==> src/rtl/riscv_pkg.sv <==
// Shared fetch-path types: machine widths and the {pc, instr} record carried to decode.
package riscv_pkg;

    localparam int XLEN    = 32;
    localparam int INSTR_W = 32;

    typedef struct packed {
        logic [XLEN-1:0]    pc;
        logic [INSTR_W-1:0] instr;
    } fetch_entry_t;

    // Instruction fetch addresses are always word aligned; low two bits are dropped.
    function automatic logic [XLEN-1:0] word_align(input logic [XLEN-1:0] addr);
        return {addr[XLEN-1:2], 2'b00};
    endfunction

endpackage

==> src/rtl/fetch_buf.sv <==
// Two-entry FIFO of fetched instructions. The head entry is a register, so the
// outputs to decode are registered. Flush empties the FIFO and overrides push/pop.
module fetch_buf
    import riscv_pkg::*;
(
    input  logic         clk,
    input  logic         rst_n,
    input  logic         push,
    input  logic         pop,
    input  logic         flush,
    input  fetch_entry_t push_entry,
    output fetch_entry_t head,
    output logic         head_valid,
    output logic [1:0]   count
);

    fetch_entry_t entry0;
    fetch_entry_t entry1;
    logic         pop_ok;

    // A pop only counts against a non-empty buffer.
    assign pop_ok     = pop && (count != 2'd0);
    assign head       = entry0;
    assign head_valid = (count != 2'd0);

    // Storage update: entry0 is always the head, entry1 the one behind it.
    always_ff @(posedge clk) begin
        if (!rst_n) begin
            count  <= 2'd0;
            entry0 <= '0;
            entry1 <= '0;
        end else if (flush) begin
            count <= 2'd0;
        end else begin
            case ({push, pop_ok})
                2'b11: begin
                    if (count == 2'd1) begin
                        entry0 <= push_entry;
                    end else begin
                        entry0 <= entry1;
                        entry1 <= push_entry;
                    end
                end
                2'b10: begin
                    if (count == 2'd0) begin
                        entry0 <= push_entry;
                        count  <= 2'd1;
                    end else if (count == 2'd1) begin
                        entry1 <= push_entry;
                        count  <= 2'd2;
                    end
                end
                2'b01: begin
                    entry0 <= entry1;
                    count  <= count - 2'd1;
                end
                default: ;
            endcase
        end
    end

    // The issue credit rule upstream must never let a push land on a full buffer.
    assert property (@(posedge clk) disable iff (!rst_n)
        !(push && !flush && !pop_ok && (count == 2'd2)));

endmodule

==> src/rtl/instr_fetch.sv <==
// Instruction fetch front end: owns the PC, addresses the 1-cycle registered ROM,
// and feeds {pc, instr} to decode through a 2-entry buffer with redirect/flush.
module instr_fetch
    import riscv_pkg::*;
#(
    parameter logic [31:0] RESET_PC = 32'h0000_0000,
    parameter int          ROM_AW   = 10
) (
    input  logic              clk_in,
    input  logic              rst_n_in,
    input  logic              redirect_in,
    input  logic [31:0]       redirect_pc_in,
    output logic [ROM_AW-1:0] rom_addr_out,
    input  logic [31:0]       rom_instr_in,
    output logic              instr_valid_out,
    input  logic              instr_ready_in,
    output logic [31:0]       instr_out,
    output logic [31:0]       instr_pc_out
);

    logic [XLEN-1:0] fetch_pc;
    logic [XLEN-1:0] inflight_pc;
    logic [XLEN-1:0] issued_pc;
    logic            inflight;
    logic            issue;
    logic            pop;
    logic            push;
    logic [1:0]      count;
    logic [2:0]      credit_use;
    fetch_entry_t    push_entry;
    fetch_entry_t    head;

    // A redirect target is issued in the same cycle it arrives.
    assign issued_pc    = redirect_in ? word_align(redirect_pc_in) : fetch_pc;
    assign rom_addr_out = issued_pc[ROM_AW+1:2];

    assign pop = instr_valid_out & instr_ready_in;

    // Entries held plus the one in flight, minus the one leaving, must leave room
    // for the response of anything issued now.
    assign credit_use = {1'b0, count} + {2'b00, inflight} - {2'b00, pop};
    assign issue      = rst_n_in & (redirect_in | (credit_use < 3'd2));

    // A response belonging to a pre-redirect fetch is dropped.
    assign push             = inflight & ~redirect_in;
    assign push_entry.pc    = inflight_pc;
    assign push_entry.instr = rom_instr_in;

    // PC and in-flight tracking for the single outstanding ROM read.
    always_ff @(posedge clk_in) begin
        if (!rst_n_in) begin
            fetch_pc    <= word_align(RESET_PC);
            inflight    <= 1'b0;
            inflight_pc <= '0;
        end else if (issue) begin
            fetch_pc    <= issued_pc + 32'd4;
            inflight    <= 1'b1;
            inflight_pc <= issued_pc;
        end else begin
            inflight <= 1'b0;
        end
    end

    fetch_buf u_fetch_buf (
        .clk        (clk_in),
        .rst_n      (rst_n_in),
        .push       (push),
        .pop        (pop),
        .flush      (redirect_in),
        .push_entry (push_entry),
        .head       (head),
        .head_valid (instr_valid_out),
        .count      (count)
    );

    assign instr_out    = head.instr;
    assign instr_pc_out = head.pc;

endmodule

==> config.mk <==
export PLATFORM = ihp-sg13g2
export DESIGN_NAME = instr_fetch
export DESIGN_NICKNAME = d
export VERILOG_FILES = /design/src/rtl/riscv_pkg.sv /design/src/rtl/fetch_buf.sv /design/src/rtl/instr_fetch.sv
export SDC_FILE = /design/constraint.sdc
export NUM_CORES = 1
export LEC_CHECK = 0
export ABC_AREA = 1
export CAP_MARGIN = 20
export CORE_MARGIN = 20
export CORE_UTILIZATION = 63
export DETAILED_ROUTE_END_ITERATION = 16
export DONT_BUFFER_PORTS = 1
export HOLD_SLACK_MARGIN = 0.08
export PLACE_DENSITY_LB_ADDON = 0.3
export SYNTH_ARGS = -nofsm -noshare
export SYNTH_HDL_FRONTEND = slang
export SYNTH_SLANG_ARGS = --single-unit
==> constraint.sdc <==
create_clock -name clk_in -period 2.4 [get_ports clk_in]
set_input_delay 0.12 -clock clk_in [delete_from_list [all_inputs] [get_ports clk_in]]
set_output_delay 0.12 -clock clk_in [all_outputs]
set_load 0.005 [all_outputs]
==> flow_metrics.tcl, run 1 <==
set metrics [dict create \
    start_util 0.650 \
    tap_cells 0 \
    critical_path_arrival_ns 2.89 \
    nNetsFinal 1815 \
    cts_buffers 49 \
    max_stage_delay_ns 0.25 \
    rsz0062_at_grt "true" \
    drv_slew 0 \
    drc 0 \
    wl_per_cell_um 29.8 \
    critPathRequiredTime_ns 2.65 \
    instances_no_fill 1746 \
    antenna_found_initial 0 \
    dpl-instance-area_um2 20800 \
    gr-usage-metal2 0.346 \
    netlist_top_cells_count "o21ai_1, dfrbpq_1, nand2_1, nand2b_1, a21oi_1" \
    critPathKind "flop to flop" \
    first_pass_iters 5 \
    yosys.area.top_type_share 0.484 \
    yosys-top-cells-area "dfrbpq_1, o21ai_1, nand2b_1" \
    synth_compound_area_frac 0.225 \
    die_area_um2 46300 \
    vdd_drop_max_uv 11500 \
    vias 11500 \
    cp-end-kind "flop" \
    gr-total-overflow 0 \
    numClockSinks 191 \
    syn_inst 1331 \
    dp_hpwl_um 28500 \
    hold_viol_final 0 \
    area_growth_pct 27.0 \
    max_freq_mhz 379 \
    ctsRootBufferMaster "buf_8" \
    diodes 0 \
    routedLengthmetal2_um 24700 \
    ys_warn_count 1 \
    crit_top_cell "nor3_2" \
    tightest_slew_ns 0.359 \
    synth.area.mux_share 0 \
    clk_latency_ns 0.39 \
    violations "fanout limit, setup timing" \
    power-per-cell-area_nw_per_um2 351 \
    synth_seq_area_share 0.484 \
    grt_pass1_wl_um 70900 \
    cp_top_family "simple AND/OR/NAND/NOR gates" \
    worstPathCellList "nand2_2, nand2_2, nand2_2, nor3_2, nand4_1, nor3_2, nand4_1, nor3_2, nand3_1, buf_4, nor3_2, nand3_1, buf_4, nor3_2, nand3_1, nand2_1, nor2b_2, nor2b_2" \
    synth_simple_gate_area_frac 0.201 \
    io_pins 143 \
    syn_area_per_cell_um2 14.5 \
    ys_ff_latch 191 \
    placementRows 45 \
    drt-total-wl_um 52000 \
    post-place-ws_ns 0.0571 \
    finalSetupViolations 11 \
    yosysUniqueCellTypes 29 \
    drv_fanout 1 \
    relSlewSlack 0.857 \
    core_area_um2 29700 \
    worst_slack_ns -0.239 \
    top_usage_layer "Metal2" \
    startpoint_type "flop" \
    critPathBufInv 2 \
    grt_max_degree 109 \
    clockBufferDepth 3 \
    globalplace.congestion 0.532 \
    htreeDepth 5 \
    placed_cells 1539 \
    dieWidth_um 215 \
    grt_util_metal3 0.188 \
    wl_metal3_um 21000 \
    path_max_fanout 4 \
    power.leakage_nw 530 \
    drive_above_1_share 0.0527 \
    fin_area_um2 24500 \
    synth_area_leader_cell "dfrbpq_1" \
    timing.max_cap.violations 0 \
    yosysMostFrequentCell "o21ai_1" \
    track_usage 0.131 \
    status "finished with violations" \
    first_iter_violations 1186 \
    synthFlopType "dfrbpq_1" \
    synth_comb_area_leader "compound AO/OA/AOI/OAI gates" \
    grt_pass1_vias 10400 \
    grtUsagemetal4 0.00868 \
    slowest_stage "dfrbpq_1" \
    post-route-period-util 1.10 \
    antenna_left 0 \
    tritoncts "built" \
    fin_total_pwr_mw 8.61 \
    syn_area_um2 19300 \
    synthXorXnorAreaFrac 0.0120 \
    skew_ns 0.0235 \
    die_h_um 215 \
    clk_pin_slew_worst_paths_ns 0.04 \
    period_needed_ns 2.64 \
    io_buffer_count 0 \
    hp-class "input pin to flop" \
    via_per_inst 6.60 \
    wl_metal4_um 6170 \
]
## logic make-up after synthesis
logic type                Yosys count
xor gates and xnor gates           16
other                               1
buffers and inverters             223
AOI/OAI and AO/OA                 440
DFF                               191
and+or+nand+nor                   460
## layout make-up
type | count | area [um2]
Fill cell | 1042 | 5190
Clock buffer | 49 | 1500
Timing Repair Buffer | 295 | 3200
Tie cell | 191 | 1390
Sequential cell | 191 | 9360
Multi-Input combinational cell | 916 | 8510
Clock inverter | 1 | 5.44
Inverter | 103 | 570
## final timing paths
kind	start	to	slack [ns]	depth (start not counted)
hold reg to reg	u_fetch_buf.entry1[32]	u_fetch_buf.entry1[32]	0.28	2
setup reg to reg	fetch_pc[3]	fetch_pc[31]	-0.24	18
setup / recovery	fetch_pc[3]	fetch_pc[31]	-0.24	18
hold / removal	redirect_in	u_fetch_buf.head[57]	0.11	4
## power by group
part / switching, mW / internal [mW]
Combinational: 0.523 / 0.354
Sequential: 0.124 / 4.55
Clock: 1.07 / 1.98
## metrics by stage
step | setup TNS [ns] | utilization | hold slack [ns]
2_1_floorplan | 0 | - | 0.255
3_3_place_gp | 0 | 0.699 | 0.268
5_1_grt | -2.90 | 0.825 | 0.154
6_report | -1.73 | 0.825 | 0.113
3_5_place_dp | 0 | 0.699 | 0.269
4_1_cts | 0 | 0.812 | 0.0801
## worst register-to-register path, delay by kind of cell (launching register included)
family                 cells  stage delay, ns
AND/OR/NAND/NOR           16            2.06
buffers and inverters      2            0.22
flip-flops                 1            0.25
## sequential cells by signal, summed over array words and instances, names as in the netlist
signal and cells:
inflight 1, u_fetch_buf.entry1 64, fetch_pc 30, inflight_pc 30
u_fetch_buf.head 64, u_fetch_buf.count 2
## cell usage in the layout, fill, tap and decap left out, drive strengths merged
master	count
o21ai	255
nor4	1
nand3	87
nor2b	3
tiehi	191
dlygate4sd2	1
a21oi	119
buf	231
dlygate4sd3	112
nor2	78
a221oi	63
nand2	142
dfrbpq	191
inv	104
and3	1
nor3	11
nand4	2
and2	1
xnor2	16
a21o	3
nand2b	134
## timing repair
item	in CTS	in global routing
setup buffers	0	25
gates resized for setup	0	14
hold endpoints to repair	159	0
endpoints found under the setup margin	0	10
hold buffers	113	0
## layer usage
layer | share of wire | vias up
Metal1 | - | 5313
Metal2 | 0.48 | 5319
Metal5 | 0.0018 | -
Metal3 | 0.40 | 862
Metal4 | 0.12 | 25
Power figures use the tool's default switching activity.
==> run 2: changes to the inputs <==
--- a/config.mk
+++ b/config.mk
@@ -7,8 +7,10 @@
 export LEC_CHECK = 0
 export ABC_AREA = 1
 export CAP_MARGIN = 20
-export CORE_MARGIN = 20
-export CORE_UTILIZATION = 63
+export CELL_PAD_IN_SITES_DETAIL_PLACEMENT = 1
+export CELL_PAD_IN_SITES_GLOBAL_PLACEMENT = 2
+export CORE_MARGIN = 18
+export CORE_UTILIZATION = 40
 export DETAILED_ROUTE_END_ITERATION = 16
 export DONT_BUFFER_PORTS = 1
 export HOLD_SLACK_MARGIN = 0.08
==> run 2 against run 1 <==
Effect of this change:
- the flow finishes with violations (fanout limit)
- design area down 0.71%
- sequential cell count unchanged
- register-to-register slack better by 0.42 ns
- final cell count down 1.1%
- core utilization down 31 points
- largest cell class unchanged
==> flow_metrics.tcl, run 2 (synthesis results as in run 1) <==
set metrics [dict create \
    htreeDepth 5 \
    die_h_um 256 \
    vdd_drop_max_uv 6410 \
    gr-total-overflow 0 \
    cp_top_family "buffers and inverters" \
    tritoncts "built" \
    finalSetupViolations 0 \
    grt_pass1_vias 10700 \
    io_buffer_count 0 \
    nNetsFinal 1796 \
    hold_slack_ns 0.0692 \
    via_per_inst 5.81 \
    clk_pin_slew_worst_paths_ns 0.03 \
    track_usage 0.0928 \
    cts_buffers 49 \
    start_util 0.409 \
    wl_per_cell_um 26.9 \
    drt-total-wl_um 46500 \
    power.leakage_nw 1420 \
    clk_latency_ns 0.38 \
    final_cell_mix "o21ai_1, dfrbpq_1, tiehi" \
    first_iter_violations 474 \
    violations "fanout limit" \
    max_freq_mhz 451 \
    grt_pass1_wl_um 71800 \
    clockBufferDepth 3 \
    worstPathCellList "nor2_1, inv_1, nand3_1, nand2_2, inv_1, buf_2, buf_1, o21ai_1, dlygate4sd3_1, a21oi_1, dlygate4sd3_1" \
    max_stage_delay_ns 0.39 \
    drv_slew 0 \
    cp-end-kind "flop" \
    period_needed_ns 2.22 \
    antenna_found_initial 0 \
    critical_path_arrival_ns 2.47 \
    fill_cells 3274 \
    vias 10000 \
    hold_viol_final 0 \
    tap_cells 0 \
    post-route-period-util 0.923 \
    critPathBufInv 6 \
    core_area_um2 47300 \
    timing.max_cap.violations 0 \
    tns_ns 0 \
    skew_ns 0.00522 \
    fin_total_pwr_mw 8.49 \
    antenna_left 0 \
    tightest_slew_ns 0.402 \
    dp_hpwl_um 32200 \
    path_max_fanout 6 \
    fin_area_um2 24400 \
    final_common_cell "o21ai_1" \
    critPathKind "flop to flop" \
    io_pins 143 \
    hp-class "input pin to flop" \
    startpoint_type "flop" \
    final_util 0.515 \
    dpl-instance-area_um2 20800 \
    ctsRootBufferMaster "buf_8" \
    globalplace.congestion 0.491 \
    placementRows 57 \
    power-per-cell-area_nw_per_um2 349 \
    drc 0 \
    status "finished with violations" \
    numClockSinks 191 \
    die_area_um2 65400 \
    slowest_stage "dlygate4sd3_1" \
    grt_max_degree 108 \
    area_growth_pct 26.1 \
    first_pass_iters 4 \
    critPathRequiredTime_ns 2.66 \
    dieWidth_um 256 \
    drv_fanout 1 \
    relSlewSlack 0.840 \
    drive_above_1_share 0.0498 \
    diodes 0 \
]
==> run 2: changes by cell type in the layout (fill, tap and decap cells not counted), moves of 2 or more <==
cell | previous run | this run
nor3_1 | 4 | 6
buf_1 | 174 | 150
nand2_1 | 131 | 133
a21oi_1 | 114 | 119
buf_2 | 5 | 10
a21oi_2 | 5 | 0
nor3_2 | 7 | 5
nand2_2 | 11 | 9
==> run 2: final cells by class <==
class	instances	area (um2)	area share
Multi-Input combinational cell	916	8460	0.347
Tie cell	191	1390	0.0569
Inverter	103	570	0.0234
Sequential cell	191	9360	0.384
Clock inverter	1	5.44	0.000223
Clock buffer	49	1500	0.0618
Timing Repair Buffer	276	3080	0.126
==> run 2: metal layers <==
metal   vias to the layer above  GRT usage  routed length [um]
Metal2                     4645      0.227               25200
Metal3                       96      0.151               20800
Metal1                     5289          -                   -
Metal4                        0  0.0000662                 460
Metal5                        -          0                   0
==> run 2: worst min-delay path, delay by kind of cell <==
| family | cells | cell delay (ns) |
|---|---|---|
| AND/OR/NAND/NOR | 4 | 0.23 |
| AO/OA/AOI/OAI | 1 | 0.05 |
==> run 2: worst paths after layout <==
kind | from | end | slack, ns | cells after the start
min reg2reg | u_fetch_buf.entry1[33] | u_fetch_buf.entry1[33] | 0.28 | 2
max | u_fetch_buf.count[0] | fetch_pc[3] | 0.18 | 11
min | redirect_in | fetch_pc[29] | 0.07 | 5
max reg2reg | u_fetch_buf.count[0] | fetch_pc[3] | 0.18 | 11
==> run 2: stage by stage <==
step | instances | setup WS (ns)
floorplan | 1521 | 0.336
global placement | 1539 | 0.215
detailed placement | 1539 | 0.159
CTS | 1702 | 0.00688
global route | 1727 | -0.00962
finish | 1727 | 0.184
==> run 2: timing repair <==
item                                    in CTS  in global routing
hold buffers                               113                  0
setup buffers                                0                  7
endpoints found under the setup margin       0                 10
gates resized for setup                      0                  2
endpoints found under the hold margin      159                  0
==> run 2: where the power goes <==
group          total (mW)  switching (mW)  internal (mW)
sequential           4.67           0.112           4.55
clock                3.00            1.02           1.98
combinational       0.819           0.466          0.353
total                8.49            1.60           6.89
==> run 3: changes to the inputs <==
--- a/config.mk
+++ b/config.mk
@@ -5,12 +5,11 @@
 export SDC_FILE = /design/constraint.sdc
 export NUM_CORES = 1
 export LEC_CHECK = 0
-export ABC_AREA = 1
 export CAP_MARGIN = 20
 export CELL_PAD_IN_SITES_DETAIL_PLACEMENT = 1
 export CELL_PAD_IN_SITES_GLOBAL_PLACEMENT = 2
 export CORE_MARGIN = 18
-export CORE_UTILIZATION = 40
+export CORE_UTILIZATION = 43
 export DETAILED_ROUTE_END_ITERATION = 16
 export DONT_BUFFER_PORTS = 1
 export HOLD_SLACK_MARGIN = 0.08
==> run 3 against run 2 <==
Effect of this change:
- the run still ends with fanout limit unresolved
- count of clock-buffer cells in the layout stayed put
- final cell count decreased by 18%
- setup slack improved by 0.021 ns
- clock skew up 0.00074 ns
- critical path type unchanged
- critical endpoint is now inflight_pc[5]
- largest cell class unchanged
==> flow_metrics.tcl, run 3 <==
set metrics [dict create \
    critical_path_arrival_ns 2.45 \
    skew_ns 0.00596 \
    top_layer "Metal5" \
    critPathRequiredTime_ns 2.65 \
    startpoint_type "flop" \
    netlist_top_cells_count "dfrbpq_1, mux2_1, nor2_1, a21oi_1, nand2_1" \
    post-route-period-util 0.915 \
    drc 0 \
    r2r_slack_ns 0.20 \
    nNetsFinal 1482 \
    status "finished with violations" \
    globalplace.congestion 0.495 \
    relSlewSlack 0.832 \
    rr_endpoint "inflight_pc[5]" \
    rsz0062_at_grt "false" \
    io_buffer_count 0 \
    htreeDepth 5 \
    numClockSinks 191 \
    wl_metal4_um 399 \
    drive_above_1_share 0.0524 \
    violations "fanout limit" \
    start_util 0.438 \
    placementRows 54 \
    gr-total-overflow 0 \
    synthFlopType "dfrbpq_1" \
    diodes 0 \
    finalSetupViolations 0 \
    ctsRootBufferMaster "buf_8" \
    yosysUniqueCellTypes 37 \
    vias 7957 \
    final_cell_mix "dfrbpq_1, tiehi, mux2_1" \
    routedLengthmetal2_um 21900 \
    hp-class "input pin to flop" \
    hold_viol_final 0 \
    cp-end-kind "flop" \
    syn_area_um2 18600 \
    grt_pass1_wl_um 60500 \
    wl_metal3_um 17700 \
    syn_inst 1045 \
    grt_pass1_vias 8671 \
    path_max_fanout 7 \
    worst_slack_ns 0.204 \
    instances_no_fill 1413 \
    first_iter_violations 287 \
    die_h_um 244 \
    tritoncts "built" \
    vdd_drop_max_uv 5130 \
    fill_cells 2736 \
    syn_area_per_cell_um2 17.8 \
    dp_hpwl_um 27100 \
    worstHoldPathCells 3 \
    power.leakage_nw 1210 \
    track_usage 0.0879 \
    tap_cells 0 \
    tightest_slew_ns 0.422 \
    dieWidth_um 244 \
    cts_buffers 49 \
    clk_latency_ns 0.37 \
    io_pins 143 \
    synth_seq_area_share 0.504 \
    die_area_um2 59400 \
    min_to "inflight_pc[3]" \
    critPathKind "flop to flop" \
    reg2reg_depth 10 \
    max_freq_mhz 455 \
    period_needed_ns 2.20 \
    worstHoldStart "redirect_in" \
    ys_ff_latch 191 \
    synth_area_leader_cell "dfrbpq_1" \
    fin_total_pwr_mw 8.17 \
    grt_max_degree 54 \
    timing.max_cap.violations 0 \
    wl_per_cell_um 28.4 \
    clk_pin_slew_worst_paths_ns 0.03 \
    first_pass_iters 4 \
    yosysMostFrequentCell "dfrbpq_1" \
    antenna_left 0 \
    drv_slew 0 \
    tns_ns 0 \
    post-place-ws_ns 0.549 \
    antenna_found_initial 0 \
    core_area_um2 42300 \
    placed_cells 1226 \
    clockBufferDepth 3 \
    drt-total-wl_um 40100 \
    yosys-top-cells-area "dfrbpq_1, mux2_1, a21oi_1" \
    postCtsSetupRepairBufs 0 \
    yosys.area.top_type_share 0.504 \
    ys_warn_count 1 \
    power-per-cell-area_nw_per_um2 350 \
    drv_fanout 1 \
    area_growth_pct 25.5 \
    r2r_start "inflight" \
    via_per_inst 5.63 \
]
## run 3: final cells by class
cell class,instances,area (um2),share of cell area
inverters,10,56.2,0.00241
tie cells,191,1390,0.0595
clock inverters,1,5.44,0.000234
clock buffers,49,1500,0.0646
multi-input cells,746,8200,0.352
flip-flops and latches,191,9360,0.402
repair buffers,225,2800,0.120
## run 3: how the worst max path moves through the flow
stage,cells past startpoint,start,to,slack (ns)
6_report,10,inflight,inflight_pc[5],0.20
5_1_grt,10,inflight,inflight_pc[5],0.05
4_1_cts,8,rst_n_in,fetch_pc[26],0.02
3_5_place_dp,7,fetch_pc[3],fetch_pc[26],0.55
3_3_place_gp,7,fetch_pc[3],fetch_pc[26],0.59
2_1_floorplan,10,redirect_in,fetch_pc[26],0.96
## run 3: per-layer routing
metal   global-route usage  vias to the layer above
Metal5                   0                        -
Metal3               0.143                       55
Metal4            0.000662                        2
Metal2               0.215                     3615
Metal1                   -                     4285
## run 3: logic make-up (layout without fill, tap and decap cells)
logic type,count (synthesis),after routing,synth area share
muxes,155,155,0.152
AOI/OAI and AO/OA,142,142,0.0708
xor gates and xnor gates,28,28,0.0219
other,1,191,0.000391
buffers and inverters,107,285,0.0539
and+or+nand+nor,421,421,0.197
DFF,191,191,0.504
## run 3: what timing repair did
item | CTS | global route
hold buffers | 126 | 0
resized for setup | 0 | 2
hold endpoints to repair | 156 | 0
setup endpoints to repair | 0 | 3
## run 3: through the flow
| stage | cell area (um2) | hold slack [ns] | util |
|---|---|---|---|
| 2_1_floorplan | 19900 | 0.226 | - |
| 3_3_place_gp | 19700 | 0.238 | 0.464 |
| 3_5_place_dp | 19700 | 0.241 | 0.464 |
| 4_1_cts | 23200 | 0.0826 | 0.549 |
| 5_1_grt | 23300 | 0.0885 | 0.550 |
| 6_report | 23300 | 0.0642 | 0.550 |
## run 3: where the power goes
part           internal (mW)  switching (mW)
Sequential              4.49          0.0790
Clock                   1.98            1.00
Combinational          0.303           0.311
Total                   6.78            1.39
## run 3: critical path, stage by stage (launching register included)
cell	delay, ns
dfrbpq_1	0.25
nor2b_1	0.16
o21ai_1	0.12
o21ai_1	0.15
buf_2	0.15
buf_1	0.15
buf_2	0.16
nand3_1	0.11
dlygate4sd3_1	0.41
nand2_1	0.05
dlygate4sd3_1	0.36
